## src/rtl/rpc_ctrl_pkg.sv

```systemverilog
// Shared types for the RPC DRAM command arbiter: command payload, FSM states, field widths.
package rpc_ctrl_pkg;

  localparam int unsigned DRAM_ALIGN_POS  = 5;
  localparam int unsigned DRAM_ADDR_WIDTH = 20;

  typedef struct packed {
    logic                       is_write;
    logic [DRAM_ALIGN_POS-1:0]  len;
    logic [DRAM_ADDR_WIDTH-1:0] addr;
  } arb_cmd_t;

  typedef enum logic {
    IDLE  = 1'b0,
    ISSUE = 1'b1
  } arb_state_e;

endpackage

```

## src/rtl/rpc_cmd_fifo.sv

```systemverilog
// Small circular command FIFO; exposes every slot and its valid flag for address compares.
module rpc_cmd_fifo
  import rpc_ctrl_pkg::*;
#(
  parameter int unsigned DEPTH = 2
) (
  input  logic                 clk_i,
  input  logic                 rst_i,
  input  logic                 push_i,
  input  arb_cmd_t             data_i,
  output logic                 ready_o,
  input  logic                 pop_i,
  output arb_cmd_t             head_o,
  output logic                 empty_o,
  output arb_cmd_t [DEPTH-1:0] entries_o,
  output logic     [DEPTH-1:0] entry_valid_o
);

  localparam int unsigned PW = (DEPTH > 1) ? $clog2(DEPTH) : 1;
  localparam int unsigned CW = $clog2(DEPTH + 1);

  arb_cmd_t [DEPTH-1:0] mem;
  logic     [DEPTH-1:0] vld;
  logic [PW-1:0]        rd_ptr;
  logic [PW-1:0]        wr_ptr;
  logic [CW-1:0]        count;
  logic                 full;
  logic                 push_ok;
  logic                 pop_ok;

  function automatic logic [PW-1:0] ptr_inc(input logic [PW-1:0] p);
    return (p == PW'(DEPTH - 1)) ? '0 : p + PW'(1);
  endfunction

  // A full FIFO refuses pushes even when popping in the same cycle (no bypass).
  assign full    = (count == CW'(DEPTH));
  assign empty_o = (count == '0);
  assign ready_o = !full;
  assign push_ok = push_i && !full;
  assign pop_ok  = pop_i && !empty_o;

  assign head_o        = mem[rd_ptr];
  assign entries_o     = mem;
  assign entry_valid_o = vld;

  always_ff @(posedge clk_i or posedge rst_i) begin
    if (rst_i) begin
      mem    <= '0;
      vld    <= '0;
      rd_ptr <= '0;
      wr_ptr <= '0;
      count  <= '0;
    end else begin
      if (pop_ok) begin
        vld[rd_ptr] <= 1'b0;
        rd_ptr      <= ptr_inc(rd_ptr);
      end
      if (push_ok) begin
        mem[wr_ptr] <= data_i;
        vld[wr_ptr] <= 1'b1;
        wr_ptr      <= ptr_inc(wr_ptr);
      end
      count <= count + CW'(push_ok) - CW'(pop_ok);
    end
  end

endmodule

```

## src/rtl/rpc_cmd_arbiter.sv

```systemverilog
// Read/write command arbiter for the RPC DRAM command port; read-favouring with write-starvation bound.
// Optional read-after-write hazard blocking is enabled by defining RPC_ARB_HAZARD_CHECK_EN.
module rpc_cmd_arbiter
  import rpc_ctrl_pkg::*;
#(
  parameter int unsigned FIFO_DEPTH = 2,
  parameter int unsigned MAX_CONSEC = 4
) (
  input  logic                       clk_i,
  input  logic                       rst_i,
  input  logic                       rd_valid_i,
  input  logic [DRAM_ALIGN_POS-1:0]  rd_len_i,
  input  logic [DRAM_ADDR_WIDTH-1:0] rd_addr_i,
  output logic                       rd_ready_o,
  input  logic                       wr_valid_i,
  input  logic [DRAM_ALIGN_POS-1:0]  wr_len_i,
  input  logic [DRAM_ADDR_WIDTH-1:0] wr_addr_i,
  output logic                       wr_ready_o,
  output logic                       cmd_valid_o,
  output logic                       cmd_is_write_o,
  output logic [DRAM_ALIGN_POS-1:0]  cmd_len_o,
  output logic [DRAM_ADDR_WIDTH-1:0] cmd_addr_o,
  input  logic                       cmd_ready_i,
  output logic                       rd_pending_o,
  output logic                       wr_pending_o
);

  localparam int unsigned CCW = $clog2(MAX_CONSEC + 1);

  arb_state_e state, state_nxt;
  arb_cmd_t   cmd_q;
  logic [CCW-1:0] consec_cnt, consec_nxt;

  arb_cmd_t rd_in, wr_in, rd_head, wr_head;
  logic     rd_empty, wr_empty, rd_ne, wr_ne, any_ne;
  arb_cmd_t [FIFO_DEPTH-1:0] rd_entries, wr_entries;
  logic     [FIFO_DEPTH-1:0] rd_vld, wr_vld;

  logic hazard_c, grant_wr_c, arb_en_c, rd_pop_c, wr_pop_c;

  always_comb begin
    rd_in          = '0;
    rd_in.is_write = 1'b0;
    rd_in.len      = rd_len_i;
    rd_in.addr     = rd_addr_i;
    wr_in          = '0;
    wr_in.is_write = 1'b1;
    wr_in.len      = wr_len_i;
    wr_in.addr     = wr_addr_i;
  end

  rpc_cmd_fifo #(.DEPTH(FIFO_DEPTH)) u_rd_fifo (
    .clk_i         (clk_i),
    .rst_i         (rst_i),
    .push_i        (rd_valid_i),
    .data_i        (rd_in),
    .ready_o       (rd_ready_o),
    .pop_i         (rd_pop_c),
    .head_o        (rd_head),
    .empty_o       (rd_empty),
    .entries_o     (rd_entries),
    .entry_valid_o (rd_vld)
  );

  rpc_cmd_fifo #(.DEPTH(FIFO_DEPTH)) u_wr_fifo (
    .clk_i         (clk_i),
    .rst_i         (rst_i),
    .push_i        (wr_valid_i),
    .data_i        (wr_in),
    .ready_o       (wr_ready_o),
    .pop_i         (wr_pop_c),
    .head_o        (wr_head),
    .empty_o       (wr_empty),
    .entries_o     (wr_entries),
    .entry_valid_o (wr_vld)
  );

  assign rd_ne  = !rd_empty;
  assign wr_ne  = !wr_empty;
  assign any_ne = rd_ne || wr_ne;

`ifdef RPC_ARB_HAZARD_CHECK_EN
  logic unused_fifo_taps;
  assign unused_fifo_taps = ^{rd_entries, rd_vld};

  // Read head must not overtake any queued or still-presented write to the same address.
  always_comb begin
    hazard_c = 1'b0;
    for (int i = 0; i < int'(FIFO_DEPTH); i++) begin
      if (wr_vld[i] && (wr_entries[i].addr == rd_head.addr)) hazard_c = 1'b1;
    end
    if (cmd_valid_o && cmd_q.is_write && !cmd_ready_i && (cmd_q.addr == rd_head.addr))
      hazard_c = 1'b1;
  end
`else
  logic unused_fifo_taps;
  assign unused_fifo_taps = ^{rd_entries, rd_vld, wr_entries, wr_vld};
  assign hazard_c = 1'b0;
`endif

  always_ff @(posedge clk_i or posedge rst_i) begin
    if (rst_i) state <= IDLE;
    else       state <= state_nxt;
  end

  always_comb begin
    state_nxt = state;
    case (state)
      IDLE:    if (any_ne) state_nxt = ISSUE;
      ISSUE:   if (cmd_ready_i && !any_ne) state_nxt = IDLE;
      default: state_nxt = IDLE;
    endcase
  end

  // Arbitration decision, FIFO pops and next consecutive-read count.
  always_comb begin
    arb_en_c   = 1'b0;
    grant_wr_c = 1'b0;
    rd_pop_c   = 1'b0;
    wr_pop_c   = 1'b0;
    consec_nxt = consec_cnt;
    case (state)
      IDLE:    arb_en_c = any_ne;
      ISSUE:   arb_en_c = cmd_ready_i && any_ne;
      default: arb_en_c = 1'b0;
    endcase
    if (!rd_ne)                                 grant_wr_c = 1'b1;
    else if (!wr_ne)                            grant_wr_c = 1'b0;
    else if (hazard_c)                          grant_wr_c = 1'b1;
    else if (consec_cnt == CCW'(MAX_CONSEC))    grant_wr_c = 1'b1;
    else                                        grant_wr_c = 1'b0;
    if (arb_en_c) begin
      rd_pop_c = !grant_wr_c;
      wr_pop_c = grant_wr_c;
      if (grant_wr_c || !wr_ne)                 consec_nxt = '0;
      else if (consec_cnt != CCW'(MAX_CONSEC))  consec_nxt = consec_cnt + CCW'(1);
    end
  end

  always_ff @(posedge clk_i or posedge rst_i) begin
    if (rst_i) begin
      cmd_q      <= '0;
      consec_cnt <= '0;
    end else if (arb_en_c) begin
      cmd_q      <= grant_wr_c ? wr_head : rd_head;
      consec_cnt <= consec_nxt;
    end
  end

  assign cmd_valid_o    = (state == ISSUE);
  assign cmd_is_write_o = cmd_q.is_write;
  assign cmd_len_o      = cmd_q.len;
  assign cmd_addr_o     = cmd_q.addr;
  assign rd_pending_o   = rd_ne;
  assign wr_pending_o   = wr_ne;

endmodule

```

## config.mk

```make
export PLATFORM = asap7
export DESIGN_NAME = rpc_cmd_arbiter
export DESIGN_NICKNAME = d
export VERILOG_FILES = /design/src/rtl/rpc_ctrl_pkg.sv /design/src/rtl/rpc_cmd_fifo.sv /design/src/rtl/rpc_cmd_arbiter.sv
export SDC_FILE = /design/constraint.sdc
export NUM_CORES = 1
export LEC_CHECK = 0
export BUFFER_PORTS_ARGS = -buffer_cell BUFx4_ASAP7_75t_R
export CORE_UTILIZATION = 64
export CORNER = TC
export DETAILED_ROUTE_END_ITERATION = 8
export PLACE_DENSITY = 0.87
export SYNTH_ARGS = -nofsm -noshare
export SYNTH_HDL_FRONTEND = slang
export SYNTH_HIERARCHICAL = 1
export SYNTH_MINIMUM_KEEP_SIZE = 0
export SYNTH_SLANG_ARGS = --single-unit
export TNS_END_PERCENT = 30
```

## constraint.sdc

```tcl
# times in ps, capacitances in fF
create_clock -name clk_i -period 550 [get_ports clk_i]
set_input_delay 0 -clock clk_i [delete_from_list [all_inputs] [get_ports clk_i]]
set_output_delay 0 -clock clk_i [all_outputs]
set_load 0.5 [all_outputs]
```

# Yosys cells after proc, flatten, opt, wreduce, memory -nomap -nowiden
# Cells that the tools add are included.
[word_totals]
reg_bits = 142
input_bits = 55
out_inout_bits = 31
wordCells = 89
[op_classes]
n_addsub = 9
order_cmp = 6
eq_ne = 4
muxes = 26
bitwise = 1
n_reduce_logical = 20
[op_table]
columns = ["operator", "count"]
rows = [
  ["26-bit 2-to-1 mux", 7],
  ["52-bit bitwise mux", 2],
  ["26-bit demux with 1-bit select", 2],
  ["1-bit 2-to-1 mux", 11],
  ["1-bit logical AND", 8],
  ["1-bit by 2-bit less-than comparator with 1-bit output (second input constant)", 4],
  ["1-bit zero test", 6],
  ["3-bit 2-to-1 mux", 2],
  ["1-bit adder (second input constant)", 4],
  ["2-bit by 1-bit adder with 2-bit output", 2],
  ["2-bit == test (second input constant)", 2],
  ["2-bit zero test", 2],
  ["1-bit case mux with 2 select lines", 2],
  ["2-bit by 1-bit subtractor with 2-bit output", 2],
  ["3-bit by 1-bit adder with 3-bit output (second input constant)", 1],
  ["3-bit == test (second input constant)", 1],
  ["3-bit != test (second input constant)", 1],
  ["1-bit greater-or-equal comparator (second input constant)", 2],
  ["1-bit logical OR", 2],
  ["2-bit AND reduction", 1],
  ["2-bit nonzero test", 1],
  ["1-bit NOT", 1],
]

# Depth between registers and ports, before layout
[depth]
word_depth = 8
mapped_depth = 10
ltp_nobuf = 8

# Cells and area by module
# Netlist, hierarchy kept.
[by_module_without_submodules]
columns = ["mod", "n_inst", "cells_each", "area_per_inst_um2", "seq_area_each_um2"]
rows = [
  ["rpc_cmd_fifo", 2, 318, 44.717, 21.987],
  ["rpc_cmd_arbiter", 1, 145, 22.482, 11.372],
]

# Least setup slack after synthesis
# Ideal clock, no wire load.
[synth_path]
kind = "register to register"
from = "register u_wr_fifo.count[0]"
to = "register u_rd_fifo/entry_valid_o[0] (netlist name)"
setup_time_ps = 23.0
arrival_ps = 288.6
required_ps = 527.0
slack_ps = 238.4
stages_incl_launch_ff = 11
n_path_buf = 2
period_less_slack_ps = 311.6
path_cell_list = "DFFASRHQNx1 -> BUFx6f -> NAND2x1 -> INVx1 -> INVx5 -> AND4x2 -> NOR3x2 -> BUFx6f -> AND2x2 -> AO21x1 -> NAND2x1"
[synth_rtl]
columns = ["element", "line", "text"]
rows = [
  ["start, declared", "rpc_cmd_fifo.sv:26", "logic [CW-1:0] count;"],
  ["start signal, assigned", "rpc_cmd_fifo.sv:63", "count <= count + CW'(push_ok) - CW'(pop_ok);"],
]

# Worst setup path in the final report
[layout_path]
from = "register u_wr_fifo.count[0]"
to = "register u_rd_fifo.count[0]"
[layout_via]
elab_chain_len = 8
elab_cells_between_ends = 11
cone_classes = "add/sub (1); mux (4); reduce/logical (6)"
[layout_lines]
columns = ["element", "line", "text"]
rows = [
  ["2-bit zero test (*)", "rpc_cmd_fifo.sv:37", "assign empty_o = (count == '0);"],
  ["via wr_empty", "rpc_cmd_arbiter.sv:35", "logic rd_empty, wr_empty, rd_ne, wr_ne, any_ne;"],
  ["1-bit zero test", "rpc_cmd_arbiter.sv:79", "assign wr_ne = !wr_empty;"],
  ["1-bit logical OR", "rpc_cmd_arbiter.sv:80", "assign any_ne = rd_ne || wr_ne;"],
  ["1-bit logical AND", "rpc_cmd_arbiter.sv:124", "ISSUE: arb_en_c = cmd_ready_i && any_ne;"],
  ["1-bit case mux with 2 select lines", "rpc_cmd_arbiter.sv:122", "case (state)"],
  ["1-bit 2-to-1 mux (*)", "rpc_cmd_arbiter.sv:132", "if (arb_en_c) begin"],
  ["1-bit logical AND (*)", "rpc_cmd_fifo.sv:40", "assign pop_ok = pop_i && !empty_o;"],
  ["2-bit by 1-bit subtractor with 2-bit output (*)", "rpc_cmd_fifo.sv:63", ""],
  ["end signal, assigned", "rpc_cmd_fifo.sv:63", ""],
  ["end, declared", "rpc_cmd_fifo.sv:26", ""],
]
# Mark *: on every way through the listed nets, which the timed path passes. The rest lies on a longest branch.
# A chain may end at the register's enable or synchronous reset.

==> results_dict.tcl <==
set metrics [dict create \
    run_status "finished clean" \
    area_growth_pct 33.2 \
    worstSetupEndpointType "flop" \
    die_h_um 14.9 \
    core_sq_um 164 \
    finalHoldViolations 0 \
    cp.required_ps 613 \
    num_antenna_cells 0 \
    drtPass1Iterations 5 \
    cp_slowest_cell "DFFASRHQNx1" \
    die_area_sq_um 223 \
    skew_ps 6.16 \
    cp_cell_sequence "NAND2x1 > INVx1 > INVx5 > AND4x2 > NOR3x2 > OR3x1 > OAI21x1 > AO21x1" \
    ioPinCount 86 \
    synthesis.area_sq_um 107 \
    worst_hold_slack_ps 4.44 \
    cts-root-buf "BUFx4" \
    worstPathMaxFanout 32 \
    arrival_ps 426 \
    power_density_nw_per_um2 12900 \
    clk_latency_ps 85 \
    dr_total_vias 8300 \
    finalSetupViolCount 0 \
    min_period_ps 363 \
    p_leak_nw 99.8 \
    die_w_um 14.9 \
    cp_slowest_stage_delay_ps 87 \
    tightest_slew_ps 280 \
    power.share.clock_pct 15.8 \
    clock-sinks 142 \
    p_sw_share_pct 34.9 \
    dp.final_hpwl_um 1340 \
    ant_nets 0 \
    globalRouteOverflowTotal 0 \
    fin_nets 1229 \
    avgViaCountPerCell 6.48 \
    power_frac_seq_pct 37.0 \
    start_kind "flop" \
    wire_per_inst_um 1.86 \
    track_usage_pct 12.3 \
    post-cts-setup-buffers 0 \
    drive_gt1_share_pct 49.9 \
    post_cts_resized 0 \
    cts_hold_buf 205 \
    clockBufferDepth 2 \
    cts_tree "built" \
    place_congestion 0.605 \
    drv_cap 0 \
    power_frac_comb_pct 47.2 \
    synthCells 711 \
    final_max_slew_viol_count 0 \
    rsz0062_at_grt "false" \
    drc 0 \
    floorplan.initialDensity_pct 65.4 \
    grt_pass1_wl_um 3590 \
    yosys_warnings 34 \
    setup_tns_ps 0 \
    relSlewSlack_pct 12.4 \
    cts_max_level 4 \
    numCtsBuffers 17 \
    min_path_type "in -> async" \
    placement.io_buffers 85 \
    avgSynthCellArea_sq_um 0.151 \
    irDropWorstVdd_mv 3.83 \
    clkTransAtPathRegs_ps 16 \
    max_freq_ghz 2.76 \
    wl_um 2380 \
    switching_power_mw 0.641 \
    utilization_pct 87.1 \
    drt_iter0_drc 288 \
    p_int_mw 1.20 \
    critical_path_class "reg -> reg" \
    fin_crit_sh_pct 65.9 \
    rows 47 \
    grt_pass1_vias 7628 \
    grt_max_degree 57 \
]
-- registers in the layout, indices dropped and copies added, names as in the netlist --
| name | cells |
|---|---|
| cmd_valid_o | 1 |
| cmd_len_o | 5 |
| u_rd_fifo/entries_o | 52 |
| cmd_is_write_o | 1 |
| u_wr_fifo/rd_ptr | 1 |
| consec_cnt | 3 |
| u_rd_fifo/wr_ptr | 1 |
| cmd_addr_o | 20 |
| u_wr_fifo/count | 2 |
| u_rd_fifo/count | 2 |
| u_wr_fifo/wr_ptr | 1 |
| u_wr_fifo/entries_o | 52 |
| u_rd_fifo/rd_ptr | 1 |
-- routing by layer --
layer  part of all wire (%)  wire length [um]  vias to the layer above  global-route usage [%]
M3                       57              1350                      641                    27.6
M5                      3.9                94                        0                    4.31
M4                      9.2               219                       85                    2.97
M7                        0                 0                        -                       0
M1                        -                 -                     3052                       -
M2                       30               720                     4522                    25.1
M6                        0                 0                        0                       0
-- worst max-delay path, delay by kind of cell, from the launching register on --
kind                   cells  cell delay, ps
buffers and inverters      2              52
and+or+nand+nor            4             167
DFF                        1              87
AOI/OAI and AO/OA          2              28
-- per-stage QoR --
stage | instance area [sq um] | cells | power [mW] | setup WS, ps
2_1_floorplan | 113 | 853 | 1.37 | 242
3_5_place_dp | 119 | 989 | 1.44 | 200
3_3_place_gp | 119 | 989 | 1.42 | 211
4_1_cts | 139 | 1226 | 1.80 | 197
6_report | 143 | 1281 | 1.84 | 187
5_1_grt | 143 | 1281 | 1.89 | 181
-- power by group through the flow --
stage	Sequential, mW	Clock [mW]	Combinational, mW
global placement	0.676	0	0.745
global route	0.687	0.300	0.902
finish	0.680	0.290	0.869
detailed placement	0.680	0	0.760
CTS	0.675	0.290	0.834
floorplan	0.656	0	0.713
-- final timing paths --
path,from,to,slack [ps],cells after the start
max,u_wr_fifo/count[0]$_DFF_PP0_,u_rd_fifo/count[0]$_DFF_PP0_,187,8
min in group clk_i,wr_valid_i,u_wr_fifo/wr_ptr$_DFFE_PP0P_,6,5
min reg2reg,u_wr_fifo/entries_o[28]$_DFFE_PP0P_,u_wr_fifo/entries_o[28]$_DFFE_PP0P_,71,2
min,rst_i,cmd_addr_o[4]$_DFFE_PP0P_,4,3
max in group asynchronous,rst_i,u_wr_fifo/entries_o[13]$_DFFE_PP0P_,460,4
max reg2reg,u_wr_fifo/count[0]$_DFF_PP0_,u_rd_fifo/count[0]$_DFF_PP0_,187,8
-- final cells by class --
| cell class | count | area [sq um] |
|---|---|---|
| Clock inverter | 8 | 0.642 |
| Inverter | 101 | 4.59 |
| Timing Repair Buffer | 348 | 27.9 |
| Sequential cell | 142 | 53.8 |
| Fill cell | 561 | 21.1 |
| Multi-Input combinational cell | 418 | 42.2 |
| Tap cell | 94 | 2.74 |
| Tie cell | 146 | 6.39 |
| Clock buffer | 24 | 4.45 |
-- cells in the final DEF, fill, tap and decap left out, types with 2 or more instances in the layout --
master	count
AND2x2	7
AO211x2	2
AO21x1	10
AO21x2	2
AO221x1	7
AO221x2	19
BUFx10	18
BUFx2	262
BUFx3	3
BUFx4	86
BUFx8	3
DFFASRHQNx1	142
INVx1	94
INVx2	4
INVx3	7
INVx4	2
INVx5	2
NAND2x1	157
NAND2x2	8
NOR2x1	27
OA211x2	4
OA21x2	158
OAI21x1	2
OR3x1	5
OR4x1	3
TIEHIx1	144
TIELOx1	2
XNOR2x2	2
Power figures use the tool's default switching activity.
